### src/rtl/fp_pkg.sv
// rtl/fp_pkg.sv - shared FP format defaults, bias and rounding-mode helpers for sigrnd.
// Used by sigrnd both with and without SIGRND_RMODE_EN.
package fp_pkg;

    localparam int NSIG_DEF = 10;
    localparam int NEXP_DEF = 5;
    localparam int BIAS     = (1 << (NEXP_DEF - 1)) - 1;

    typedef enum logic [1:0] {
        RM_RNE = 2'b00,
        RM_RTZ = 2'b01,
        RM_RUP = 2'b10,
        RM_RDN = 2'b11
    } rmode_e;

    // Increment decision for a positive-magnitude significand given the discarded bits.
    function automatic logic rnd_inc(rmode_e m, logic sign, logic g, logic s, logic lsb);
        case (m)
            RM_RNE:  return g & (s | lsb);
            RM_RTZ:  return 1'b0;
            RM_RUP:  return (g | s) & ~sign;
            default: return (g | s) & sign;
        endcase
    endfunction

    // Modes that never round toward infinity for this sign saturate to max finite.
    function automatic logic ovf_to_max(rmode_e m, logic sign);
        case (m)
            RM_RNE:  return 1'b0;
            RM_RTZ:  return 1'b1;
            RM_RUP:  return sign;
            default: return ~sign;
        endcase
    endfunction

endpackage

### src/rtl/fp_norm.sv
// rtl/fp_norm.sv - combinational normalizer: picks the 1.x window of the raw product,
// extracts guard/sticky and adjusts the exponent.
module fp_norm
    import fp_pkg::*;
#(
    parameter int NSIG = NSIG_DEF,
    parameter int NEXP = NEXP_DEF
) (
    input  logic [2*NSIG+1:0] prod,
    input  logic [NEXP+1:0]   exp_in,
    output logic [NSIG:0]     mant,
    output logic              guard,
    output logic              sticky,
    output logic [NEXP+2:0]   exp_n,
    output logic              is_zero
);

    logic [NEXP+2:0] exp_ext;

    always_comb begin
        // One extra bit so the +1 here and the rounding carry later cannot wrap.
        exp_ext = {exp_in[NEXP+1], exp_in};
        is_zero = (prod[2*NSIG+1:2*NSIG] == 2'b00);
        mant    = prod[2*NSIG:NSIG];
        guard   = prod[NSIG-1];
        sticky  = |prod[NSIG-2:0];
        exp_n   = exp_ext;
        if (prod[2*NSIG+1]) begin
            mant   = prod[2*NSIG+1:NSIG+1];
            guard  = prod[NSIG];
            sticky = |prod[NSIG-1:0];
            exp_n  = exp_ext + {{(NEXP+2){1'b0}}, 1'b1};
        end
    end

endmodule

### src/rtl/sigrnd.sv
// rtl/sigrnd.sv - 2-stage significand normalize/round/range-check pipeline with valid/ready.
// Define SIGRND_RMODE_EN to add the rm[1:0] rounding-mode input (default build is RNE only).
module sigrnd
    import fp_pkg::*;
#(
    parameter int NSIG = NSIG_DEF,
    parameter int NEXP = NEXP_DEF
) (
    input  logic              clk,
    input  logic              rst,
    input  logic              in_valid,
    output logic              in_ready,
    input  logic [2*NSIG+1:0] prod,
    input  logic [NEXP+1:0]   exp_in,
    input  logic              sign_in,
`ifdef SIGRND_RMODE_EN
    input  logic [1:0]        rm,
`endif
    output logic              out_valid,
    input  logic              out_ready,
    output logic              sign_out,
    output logic [NEXP-1:0]   exp_out,
    output logic [NSIG-1:0]   frac_out,
    output logic              overflow,
    output logic              underflow,
    output logic              inexact
);

    localparam logic [NEXP+2:0] EXP_ALL1 = (NEXP+3)'((1 << NEXP) - 1);

    logic [NSIG:0]   n_mant;
    logic            n_guard, n_sticky, n_zero;
    logic [NEXP+2:0] n_exp;

    fp_norm #(.NSIG(NSIG), .NEXP(NEXP)) u_norm (
        .prod    (prod),
        .exp_in  (exp_in),
        .mant    (n_mant),
        .guard   (n_guard),
        .sticky  (n_sticky),
        .exp_n   (n_exp),
        .is_zero (n_zero)
    );

    logic            s1_full_q, s1_full_d;
    logic [NSIG:0]   s1_mant_q, s1_mant_d;
    logic            s1_guard_q, s1_guard_d;
    logic            s1_sticky_q, s1_sticky_d;
    logic [NEXP+2:0] s1_exp_q, s1_exp_d;
    logic            s1_sign_q, s1_sign_d;
    logic            s1_zero_q, s1_zero_d;
`ifdef SIGRND_RMODE_EN
    rmode_e          s1_rm_q, s1_rm_d;
`endif

    logic            s2_full_q, s2_full_d;
    logic            sign_q, sign_d;
    logic [NEXP-1:0] exp_q, exp_d;
    logic [NSIG-1:0] frac_q, frac_d;
    logic            ovf_q, ovf_d;
    logic            unf_q, unf_d;
    logic            inx_q, inx_d;

    logic            s2_can;
    logic            in_fire;
    rmode_e          mode;
    logic            inc;
    logic [NSIG+1:0] sum;
    logic            carry;
    logic [NEXP+2:0] exp_r;
    logic            r_ovf, r_unf;
    logic [NEXP-1:0] r_exp;
    logic [NSIG-1:0] r_frac;
    logic            r_ovf_f, r_unf_f, r_inx;

    assign s2_can   = !s2_full_q || out_ready;
    assign in_ready = !rst && (!s1_full_q || s2_can);
    assign in_fire  = in_valid && in_ready;

    // Stage 2 datapath: round, renormalize on carry-out, then range check.
    always_comb begin
`ifdef SIGRND_RMODE_EN
        mode = s1_rm_q;
`else
        mode = RM_RNE;
`endif
        inc     = rnd_inc(mode, s1_sign_q, s1_guard_q, s1_sticky_q, s1_mant_q[0]);
        sum     = {1'b0, s1_mant_q} + {{(NSIG+1){1'b0}}, inc};
        carry   = sum[NSIG+1];
        exp_r   = s1_exp_q + {{(NEXP+2){1'b0}}, carry};
        r_ovf   = !exp_r[NEXP+2] && (exp_r >= EXP_ALL1);
        r_unf   = exp_r[NEXP+2] || (exp_r == '0);
        r_exp   = exp_r[NEXP-1:0];
        r_frac  = carry ? '0 : sum[NSIG-1:0];
        r_ovf_f = 1'b0;
        r_unf_f = 1'b0;
        r_inx   = s1_guard_q | s1_sticky_q;
        if (s1_zero_q) begin
            r_exp  = '0;
            r_frac = '0;
            r_inx  = 1'b0;
        end else if (r_ovf) begin
            r_ovf_f = 1'b1;
            r_inx   = 1'b1;
            if (ovf_to_max(mode, s1_sign_q)) begin
                r_exp  = {{(NEXP-1){1'b1}}, 1'b0};
                r_frac = '1;
            end else begin
                r_exp  = '1;
                r_frac = '0;
            end
        end else if (r_unf) begin
            r_unf_f = 1'b1;
            r_inx   = 1'b1;
            r_exp   = '0;
            r_frac  = '0;
        end
    end

    always_comb begin
        s1_mant_d   = s1_mant_q;
        s1_guard_d  = s1_guard_q;
        s1_sticky_d = s1_sticky_q;
        s1_exp_d    = s1_exp_q;
        s1_sign_d   = s1_sign_q;
        s1_zero_d   = s1_zero_q;
`ifdef SIGRND_RMODE_EN
        s1_rm_d     = s1_rm_q;
`endif
        s2_full_d   = s2_full_q;
        sign_d      = sign_q;
        exp_d       = exp_q;
        frac_d      = frac_q;
        ovf_d       = ovf_q;
        unf_d       = unf_q;
        inx_d       = inx_q;

        s1_full_d = in_fire || (s1_full_q && !s2_can);
        if (in_fire) begin
            s1_mant_d   = n_mant;
            s1_guard_d  = n_guard;
            s1_sticky_d = n_sticky;
            s1_exp_d    = n_exp;
            s1_sign_d   = sign_in;
            s1_zero_d   = n_zero;
`ifdef SIGRND_RMODE_EN
            s1_rm_d     = rmode_e'(rm);
`endif
        end

        // S2 only changes when its current result has been taken or it is empty.
        if (s2_can) begin
            s2_full_d = s1_full_q;
            if (s1_full_q) begin
                sign_d = s1_sign_q;
                exp_d  = r_exp;
                frac_d = r_frac;
                ovf_d  = r_ovf_f;
                unf_d  = r_unf_f;
                inx_d  = r_inx;
            end
        end
    end

    always_ff @(posedge clk) begin
        if (rst) begin
            s1_full_q   <= 1'b0;
            s1_mant_q   <= '0;
            s1_guard_q  <= 1'b0;
            s1_sticky_q <= 1'b0;
            s1_exp_q    <= '0;
            s1_sign_q   <= 1'b0;
            s1_zero_q   <= 1'b0;
`ifdef SIGRND_RMODE_EN
            s1_rm_q     <= RM_RNE;
`endif
            s2_full_q   <= 1'b0;
            sign_q      <= 1'b0;
            exp_q       <= '0;
            frac_q      <= '0;
            ovf_q       <= 1'b0;
            unf_q       <= 1'b0;
            inx_q       <= 1'b0;
        end else begin
            s1_full_q   <= s1_full_d;
            s1_mant_q   <= s1_mant_d;
            s1_guard_q  <= s1_guard_d;
            s1_sticky_q <= s1_sticky_d;
            s1_exp_q    <= s1_exp_d;
            s1_sign_q   <= s1_sign_d;
            s1_zero_q   <= s1_zero_d;
`ifdef SIGRND_RMODE_EN
            s1_rm_q     <= s1_rm_d;
`endif
            s2_full_q   <= s2_full_d;
            sign_q      <= sign_d;
            exp_q       <= exp_d;
            frac_q      <= frac_d;
            ovf_q       <= ovf_d;
            unf_q       <= unf_d;
            inx_q       <= inx_d;
        end
    end

    assign out_valid = s2_full_q;
    assign sign_out  = sign_q;
    assign exp_out   = exp_q;
    assign frac_out  = frac_q;
    assign overflow  = ovf_q;
    assign underflow = unf_q;
    assign inexact   = inx_q;

endmodule

### config.mk
export PLATFORM = ihp-sg13g2
export DESIGN_NAME = sigrnd
export DESIGN_NICKNAME = d
export VERILOG_FILES = /design/src/rtl/fp_pkg.sv /design/src/rtl/fp_norm.sv /design/src/rtl/sigrnd.sv
export SDC_FILE = /design/constraint.sdc
export NUM_CORES = 1
export LEC_CHECK = 0
export ABC_CLOCK_PERIOD_IN_PS = 1800
export BUFFER_PORTS_ARGS = -buffer_cell sg13g2_buf_2
export CORE_ASPECT_RATIO = 2
export CORE_UTILIZATION = 25
export CTS_CLUSTER_SIZE = 8
export DETAILED_ROUTE_END_ITERATION = 12
export SYNTH_ARGS = -nofsm -noshare
export SYNTH_HDL_FRONTEND = slang
export SYNTH_SLANG_ARGS = --single-unit
### constraint.sdc
create_clock -name clk -period 1.8 [get_ports clk]
set_input_delay 0.18 -clock clk [delete_from_list [all_inputs] [get_ports clk]]
set_output_delay 0.18 -clock clk [all_outputs]
set_load 0.01 [all_outputs]
# Word level (Yosys, flattened, before mapping)
# Index checks and enable logic that the tools add are counted.
# totals
ff_bits	44
inputBits	34
out_inout_bits	21
wordCells	58
# op_classes
addsub	3
order_cmp	1
n_mux	19
n_bitwise	3
n_reduce_logical	18
# op_table
op	count
2-to-1 mux 10 bit	4
2-to-1 mux 5 bit	3
adder 11 x 1 -> 12 bit	1
2-to-1 mux 11 bit	1
2-to-1 mux 1 bit	10
OR reduction 10 bit	1
OR reduction 9 bit	1
adder 7 x 2 -> 8 bit, second input constant	1
adder 8 x 1 -> 8 bit	1
greater-or-equal comparator 8 x 5 -> 1 bit, second input constant	1
logical NOT 8 bit	1
2-to-1 mux 8 bit	1
logical NOT 1 bit	5
logical AND 1 bit	4
logical OR 1 bit	4
logical NOT 2 bit	1
OR 1 bit	2
AND reduction 2 bit	1
bitwise AND 1 bit	1

# Logic depth before layout (Yosys ltp)
# Gate-level depths: netlist (run 1).
# depth
depth_word	9
ltp_mapped	8
ltp_nobuf	6

# Modules after synthesis
# Synthesis (run 1) repeated with hierarchy kept, for this count alone.
# hier_totals
cells_unflattened	257
area_unflattened_um2	4506.9
# modules_own_cells
module	n_inst	cells_per_inst	area_each_um2	seq_area_each_um2
sigrnd	1	223	4047.9	2155.5
fp_norm	1	34	459.0	0.0

# Worst setup path before layout (run 1)
# Ideal clock, no wire load.
# synth_path
path_kind	flip-flop to flip-flop
start	reg s1_guard_q
end	reg frac_q[7], in the netlist frac_out[7]
setup_ns	0.127
t_arrival_ns	1.360
required_time_ns	1.673
setup_slack_ns	0.313
stages_incl_launch_ff	9
path_buffers	2
synth_period_minus_slack_ns	1.487
path_cell_list	dfrbpq_1 nand4_1 buf_4 nor4_2 and4_1 a21o_1 nand4_1 buf_4 o21ai_1
# synth_between
elab_chain_cells	8
word_cells_on_any_way	12
classes_between	2 x add/sub; 1 x order compare; 4 x mux; 1 x bitwise; 4 x reduce/logical
# synth_lines
item	line	source
start: declaration	sigrnd.sv:47	logic s1_guard_q, s1_guard_d;
start signal: assignment	sigrnd.sv:187	s1_guard_q <= s1_guard_d;
bitwise AND 1 bit (*)	fp_pkg.sv:19	RM_RNE: return g & (s | lsb);
adder 11 x 1 -> 12 bit (*)	sigrnd.sv:88	sum = {1'b0, s1_mant_q} + {{(NSIG+1){1'b0}}, inc};
parallel branches: the longest is 4 deep, another holds adder 8 x 1 -> 8 bit	n/a	
2-to-1 mux 10 bit (*)	sigrnd.sv:102	end else if (r_ovf) begin
2-to-1 mux 10 bit (*)	sigrnd.sv:98	if (s1_zero_q) begin
end signal: assignment	sigrnd.sv:198	frac_q <= frac_d;
end: declaration	sigrnd.sv:59	logic [NSIG-1:0] frac_q, frac_d;
# Mark *: on every way between the ends.
# A chain may end at the register's enable or synchronous reset.

# Final worst setup path (run 1)
# layout_path
start	reg s1_guard_q
end	reg frac_q[8], in the netlist frac_out[8]
# Same word-level chain as after synthesis.

==> flow_summary.ini, run 1 <==
[placed_design]
gp_congestion = 0.506
placement.io_buffers = 54
dp.final_hpwl_um = 7690

[synth]
yosys.cell_types.count = 28
synth_top_cells_by_count = sg13g2_dfrbpq_1, sg13g2_nor2_1, sg13g2_a21oi_1, sg13g2_nand2_1, sg13g2_o21ai_1
synth_compound_gate_area_share_pct = 13.7
yosys.area_share.xor_xnor_pct = 6.87
synthDominantCellAreaShare_pct = 48.6
yosys-top-cells-area = sg13g2_dfrbpq_1, sg13g2_a21oi_1, sg13g2_nor2_1
synthesis.yosys.warnings = 1
synthesis.instances = 285
combinational_family_with_the_most_area_after_synthesis = simple AND/OR/NAND/NOR gates
synth-simple-area-share_pct = 25.0
synth_most_common_cell = sg13g2_dfrbpq_1
dominantRegCellSynth = sg13g2_dfrbpq_1
syn_area_mm2 = 0.00444
synth_top_area_cell = sg13g2_dfrbpq_1
synth.avg_cell_area_um2 = 15.6
yosys_register_bits = 44
synth.area.mux_share_pct = 1.23
sequential_to_total_area_share_from_yosys_stat_pct = 48.6

[global_route]
overflow = 0
grt_start_max_net_pins = 9
grt_pass1_vias = 2231
grt_use_total_pct = 4.61
wire_length_of_the_first_global_routing_pass_um = 14400
number_of_antenna_violations_at_the_first_check_in_global_routing = 0

[floorplan]
floorplan.die.width_um = 129
core.rowCount = 49
initial_core_util_pct = 25.6
core_region_area_mm2 = 0.0173
tapCellCount = 0
die_area_mm2 = 0.0289
die_h_um = 223
num_io_pins = 55

[clock_tree]
cts.clk_slew.worst_paths_ns = 0.03
cts_root_buf = sg13g2_buf_8
post_cts_setup_bufs = 0
clkSinkCount = 44
clock_latency_ns = 0.17
htreeDepth = 3
post_cts_hold_buffer_count = 0
cts.path.max_buffers = 2
cts_tree = done
numCtsBuffers = 9

[finish]
area.growth.synth_to_final_pct = 24.5
drive_above_1_share_pct = 16.9
antennaDiodeCount = 0
final_core_util_pct = 31.9
final_nets = 435

[detailed_routing]
wirelength_metal2_um = 5110
detail_route.wl_per_cell_um = 22.7
metal3WireLength_um = 3620
drt_drc_violations_left = 0
initialDrtViolationCount = 123
routed-wl-metal4_um = 404
routed_via_density = 5.48
dr.pass1.iters = 4
dr_total_vias = 2209
drt.antenna.violating_nets = 0
drt-total-wl_um = 9130

[power_and_ir_drop]
vdd_ir_drop_max_v = 0.00208
clockPowerShare_pct = 27.9
total_internal_power_mw = 1.84
seq_power_share_pct = 63.3
p_sw_share_pct = 17.2
power_density_mw_per_mm2 = 403
p_comb_share_pct = 8.8
power_switching_mw = 0.384
leak_pwr_nw = 749

[run_status]
outcome = completed

[timing]
min_period_over_period_pct = 90.3
fin_tns_setup_ns = 0
worst_max_slew_margin_expressed_relative_to_the_limit_pct = 89.7
pins_over_their_fanout_limit = 0
hold_viol = 0
setup_viol = 0
finalClockSkew_ns = 0.00294
final_max_slew_viol_count = 0
final_period_minus_worst_setup_slack_ns = 1.63
max_freq_ghz = 0.615
worst_slew_pin_slew_ns = 0.258
unrepaired_setup_endpoints_after_global_routing = false

[run]
cap_violations = 0

[hold_path]
timing.hold.worst.class = in2reg

[critical_path]
setup.worst_path.start_class = register
critical_path.endpoint_type = register
critPathRequiredTime_ns = 1.84
critPathMaxFanout = 8
critPathArrivalTime_ns = 1.67
critical_path_class = reg2reg
[placed cells by master (no fill, tap or decap), types with 13 or more instances in the layout]
cell	netlist	routed
sg13g2_inv_1	12	16
sg13g2_o21ai_1	19	19
sg13g2_nand2_1	31	31
sg13g2_a21oi_1	35	34
sg13g2_nor2_1	38	38
sg13g2_buf_2	0	56
sg13g2_buf_1	14	22
sg13g2_nor2b_1	13	13
sg13g2_tiehi	1	44
sg13g2_dfrbpq_1	44	44
[worst max-delay path: stages (launching register included)]
cell and delay [ns]:
sg13g2_dfrbpq_1 0.24, sg13g2_nand4_1 0.20, sg13g2_nor4_2 0.20, sg13g2_and4_1 0.25, sg13g2_a21o_1 0.14, sg13g2_nand4_1 0.19, sg13g2_buf_2 0.18, sg13g2_o21ai_1 0.10
[routing by layer]
layer   GRT usage, %  share of wire (%)  up-vias
Metal5             0                  0        -
Metal4         0.293                4.4        0
Metal3          6.19                 40       55
Metal2          12.5                 56      949
Metal1             -                  -     1205
[final timing paths]
path / start / to / slack, ns / depth (start not counted)
hold / removal: in_valid / s1_full_q / 0.17 / 3
setup / recovery: s1_guard_q / frac_out[8] / 0.17 / 7
hold reg to reg: frac_out[5] / frac_out[5] / 0.28 / 2
setup reg to reg: s1_guard_q / frac_out[8] / 0.17 / 7
[logic make-up (layout without fill, tap and decap cells)]
group,count (synthesis),after routing
and+or+nand+nor,125,125
AOI/OAI and AO/OA,63,63
DFF,44,44
buffers and inverters,28,103
xor gates and xnor gates,21,21
muxes,3,3
other,1,44
[power groups by stage]
stage,clock network [mW],registers (mW),logic [mW]
detailed placement,0,1.42,0.197
global route,0.673,1.42,0.224
floorplan,0,1.42,0.120
global placement,0,1.42,0.196
finish,0.621,1.41,0.196
CTS,0.638,1.41,0.197
[sequential cells by signal, summed over array words and instances (netlist names)]
signal       count
exp_out          5
overflow         1
s1_sticky_q      1
s1_exp_q         8
s1_full_q        1
s1_mant_q       11
s1_zero_q        1
s1_sign_q        1
underflow        1
inexact          1
out_valid        1
frac_out        10
sign_out         1
s1_guard_q       1
[metrics by stage]
step           hold slack [ns]  total power [mW]  instance area [um2]  instances  setup WS, ns
6_report                 0.169              2.23                 5520        403         0.174
5_1_grt                  0.167              2.31                 5520        403        0.0142
4_1_cts                  0.159              2.25                 5520        403         0.114
3_5_place_dp             0.275              1.62                 5280        390         0.125
3_3_place_gp             0.272              1.62                 5280        390         0.144
2_1_floorplan            0.275              1.54                 4750        328         0.313
[timing repair]
action                                  in CTS  in global routing
resized for setup                            0                  2
endpoints found under the setup margin       0                 13
hold endpoints to repair                     0                  0
[cell type report]
class	count	area, um2
clock buffer	9	212
clock inverter	4	21.8
fill	1202	11800
inverter	12	65.3
multi-input combinational	212	2080
sequential	44	2160
tie	44	319
timing repair buffer	78	668
(Power assumes the default switching activity.)
==> run 2: changes to the inputs <==
--- a/config.mk
+++ b/config.mk
@@ -5,6 +5,7 @@
 export SDC_FILE = /design/constraint.sdc
 export NUM_CORES = 1
 export LEC_CHECK = 0
+export ABC_AREA = 1
 export ABC_CLOCK_PERIOD_IN_PS = 1800
 export BUFFER_PORTS_ARGS = -buffer_cell sg13g2_buf_2
 export CORE_ASPECT_RATIO = 2
==> flow_summary.ini, run 2 <==
[run_status]
outcome = finished with violations
violated_checks = setup timing

[finish]
top_register = s1_mant_q
post_layout_nonfiller_instances = 490
antennaDiodeCount = 0
mostFrequentLayoutCell = sg13g2_buf_1
drive_above_1_share_pct = 20.0
fillerInstances = 1219
area.growth.synth_to_final_pct = 35.1
largest_reg_flops = 11
commonest_cells_after_routing_fill_and_taps_aside = sg13g2_buf_1, sg13g2_buf_2, sg13g2_tiehi, sg13g2_dfrbpq_1
final_nets = 522

[global_route]
overflow = 0
grt_start_max_net_pins = 9
number_of_antenna_violations_at_the_first_check_in_global_routing = 0
grt_pass1_vias = 2565
wire_length_of_the_first_global_routing_pass_um = 15500
grt_use_total_pct = 4.74

[detailed_routing]
dr_total_vias = 2424
drt.antenna.violating_nets = 0
initialDrtViolationCount = 183
drt_drc_violations_left = 0
routed_via_density = 4.95
detail_route.wl_per_cell_um = 19.7
dr.pass1.iters = 4
drt-total-wl_um = 9640

[timing]
final_max_slew_viol_count = 0
pins_over_their_fanout_limit = 0
worst_max_slew_margin_expressed_relative_to_the_limit_pct = 90.7
unrepaired_setup_endpoints_after_global_routing = true
max_freq_ghz = 0.469
min_period_over_period_pct = 118
setup_viol = 18
worst_slew_pin_slew_ns = 0.233
fin_tns_setup_ns = -5.46
fin_ws_ns = -0.330
finalClockSkew_ns = 0.00273
final_period_minus_worst_setup_slack_ns = 2.13
hold_viol = 0

[critical_path]
worst_r2r_startpoint = s1_guard_q
critPathRequiredTime_ns = 1.86
critical_path.n_buffers_inverters = 3
critical-path-max-stage-delay_ns = 0.19
cp_cell_sequence = nand2_2, nor3_2, buf_1, nand4_1, nor3_2, nand3_1, nor3_2, nand3_1, buf_1, xnor2_1, nor2_1, nand2_1, nor2_2, nand2_2, nand3_1, buf_4, nor3_2, nor2b_1, nor2b_1
reg2reg_depth = 19
critPathMaxFanout = 8
critical_path.startpoint = s1_guard_q
critical_path.endpoint_type = register
critical_path.most_common_cell = sg13g2_nor3_2
r2r_setup_slk_ns = -0.33
setup.worst_path.start_class = register
slowest_stage = sg13g2_dfrbpq_2
category_of_cells_accounting_for_the_largest_share_of_critical_path_delay = simple AND/OR/NAND/NOR gates
critPathArrivalTime_ns = 2.19
critical_path_class = reg2reg
reg2reg_to = frac_out[4]

[clock_tree]
cts.path.max_buffers = 2
clock_latency_ns = 0.18
cts_tree = done
htreeDepth = 3
clkSinkCount = 44
cts_root_buf = sg13g2_buf_8
cts.clk_slew.worst_paths_ns = 0.03
numCtsBuffers = 9

[floorplan]
core.rowCount = 50
core_region_area_mm2 = 0.0179
die_area_mm2 = 0.0294
floorplan.die.width_um = 130
num_io_pins = 55
initial_core_util_pct = 25.4
die_h_um = 226
tapCellCount = 0

[power_and_ir_drop]
vdd_ir_drop_max_v = 0.00612
leak_pwr_nw = 751
power_density_mw_per_mm2 = 372

[placed_design]
gp_congestion = 0.538
placement.io_buffers = 54
dp.final_hpwl_um = 7630
dp_cells = 443

[synth]
synth_most_common_cell = sg13g2_dfrbpq_1
syn_area_mm2 = 0.00454
dominantRegCellSynth = sg13g2_dfrbpq_1
synthesis.instances = 310
yosys-top-cells-area = sg13g2_dfrbpq_1, sg13g2_a21oi_1, sg13g2_nand2_1
sequential_to_total_area_share_from_yosys_stat_pct = 47.5
synthDominantCellAreaShare_pct = 47.5
yosys_register_bits = 44
yosys.cell_types.count = 24
synth_top_cells_by_count = sg13g2_dfrbpq_1, sg13g2_nand2_1, sg13g2_a21oi_1, sg13g2_nor2b_1
synth_top_area_cell = sg13g2_dfrbpq_1
synthesis.yosys.warnings = 1
synth.avg_cell_area_um2 = 14.6

[run]
cap_violations = 0

[hold_path]
min_path_cells = 2
hold_path_startpoint = rst
timing.hold.worst.class = in2reg
min_delay_worst_endpoint = s1_zero_q
## run 2: cell count changes after synthesis, moves of 5 or more
cell             previous run  this run
sg13g2_a21oi_1             35        42
sg13g2_a221oi_1             5         0
sg13g2_inv_1               12        26
sg13g2_nand2_1             31        43
sg13g2_nand2b_1             2         9
sg13g2_nand3_1              6        15
sg13g2_nand3b_1             8         0
sg13g2_nor2_1              38        16
sg13g2_nor2b_1             13        33
sg13g2_nor3_2               0        13
sg13g2_o21ai_1             19        26
sg13g2_xor2_1              10         1
## run 2: worst max path at each step
| stage | to | slack, ns | depth (start not counted) |
|---|---|---|---|
| after detailed placement | exp_out[3] | -0.21 | 20 |
| after global routing | frac_out[5] | -0.55 | 18 |
| after CTS | frac_out[5] | -0.22 | 17 |
| after floorplan | frac_out[8] | -0.25 | 17 |
| after global placement | exp_out[4] | -0.13 | 20 |
| final | frac_out[4] | -0.33 | 19 |
## run 2: kinds of logic after synthesis
group | Yosys count | synth area share (%)
compound gates | 70 | 14.2
simple gates | 144 | 29.0
xor+xnor | 12 | 3.84
other cells | 1 | 0.160
buf+inv | 39 | 5.36
flops | 44 | 47.5
## run 2: repair_timing
item / 4_1_cts / 5_1_grt
setup buffers: 34 / 2
pin swaps: 5 / 7
resized for setup: 8 / 4
setup endpoints to repair: 18 / 18
hold buffers: 0 / 0
## run 2: through the flow
| stage | power [mW] | setup WS [ns] | hold WS [ns] | utilization, % | area, um2 |
|---|---|---|---|---|---|
| floorplan | 1.56 | -0.246 | 0.233 | - | 4870 |
| global placement | 1.65 | -0.134 | 0.279 | 31.4 | 5610 |
| detailed placement | 1.65 | -0.210 | 0.279 | 31.4 | 5610 |
| CTS | 2.30 | -0.216 | 0.168 | 34.2 | 6110 |
| global route | 2.37 | -0.551 | 0.175 | 34.3 | 6130 |
| finish | 2.28 | -0.330 | 0.185 | 34.3 | 6130 |
## run 2: area by class of cell
| class | instances | area [um2] | area share (%) |
|---|---|---|---|
| Sequential cell | 44 | 2160 | 35.2 |
| Multi-Input combinational cell | 226 | 2170 | 35.4 |
| Inverter | 26 | 143 | 2.34 |
| Clock inverter | 4 | 21.8 | 0.355 |
| Tie cell | 44 | 319 | 5.21 |
| Timing Repair Buffer | 137 | 1100 | 18.0 |
| Clock buffer | 9 | 212 | 3.46 |
## run 2: metal layers
metal / vias to the layer above / GRT usage [%] / wire [um]
Metal1: 1372 / - / -
Metal5: - / 0 / 0
Metal2: 1012 / 12.8 / 5470
Metal3: 40 / 6.80 / 3880
Metal4: 0 / 0.144 / 289
## run 2: power by group
part           switching [mW]  internal, mW
registers              0.0249          1.39
logic                   0.139         0.110
clock network           0.251         0.374
total                   0.415          1.87
## run 2: worst reg2reg max path: stages, from the launching register on
cell and delay [ns]:
sg13g2_dfrbpq_2 0.19, sg13g2_nand2_2 0.06, sg13g2_nor3_2 0.10, sg13g2_buf_1 0.08, sg13g2_nand4_1 0.16, sg13g2_nor3_2 0.15
sg13g2_nand3_1 0.17, sg13g2_nor3_2 0.11, sg13g2_nand3_1 0.12, sg13g2_buf_1 0.13, sg13g2_xnor2_1 0.12, sg13g2_nor2_1 0.09
sg13g2_nand2_1 0.07, sg13g2_nor2_2 0.07, sg13g2_nand2_2 0.05, sg13g2_nand3_1 0.05, sg13g2_buf_4 0.14, sg13g2_nor3_2 0.04
sg13g2_nor2b_1 0.08, sg13g2_nor2b_1 0.04
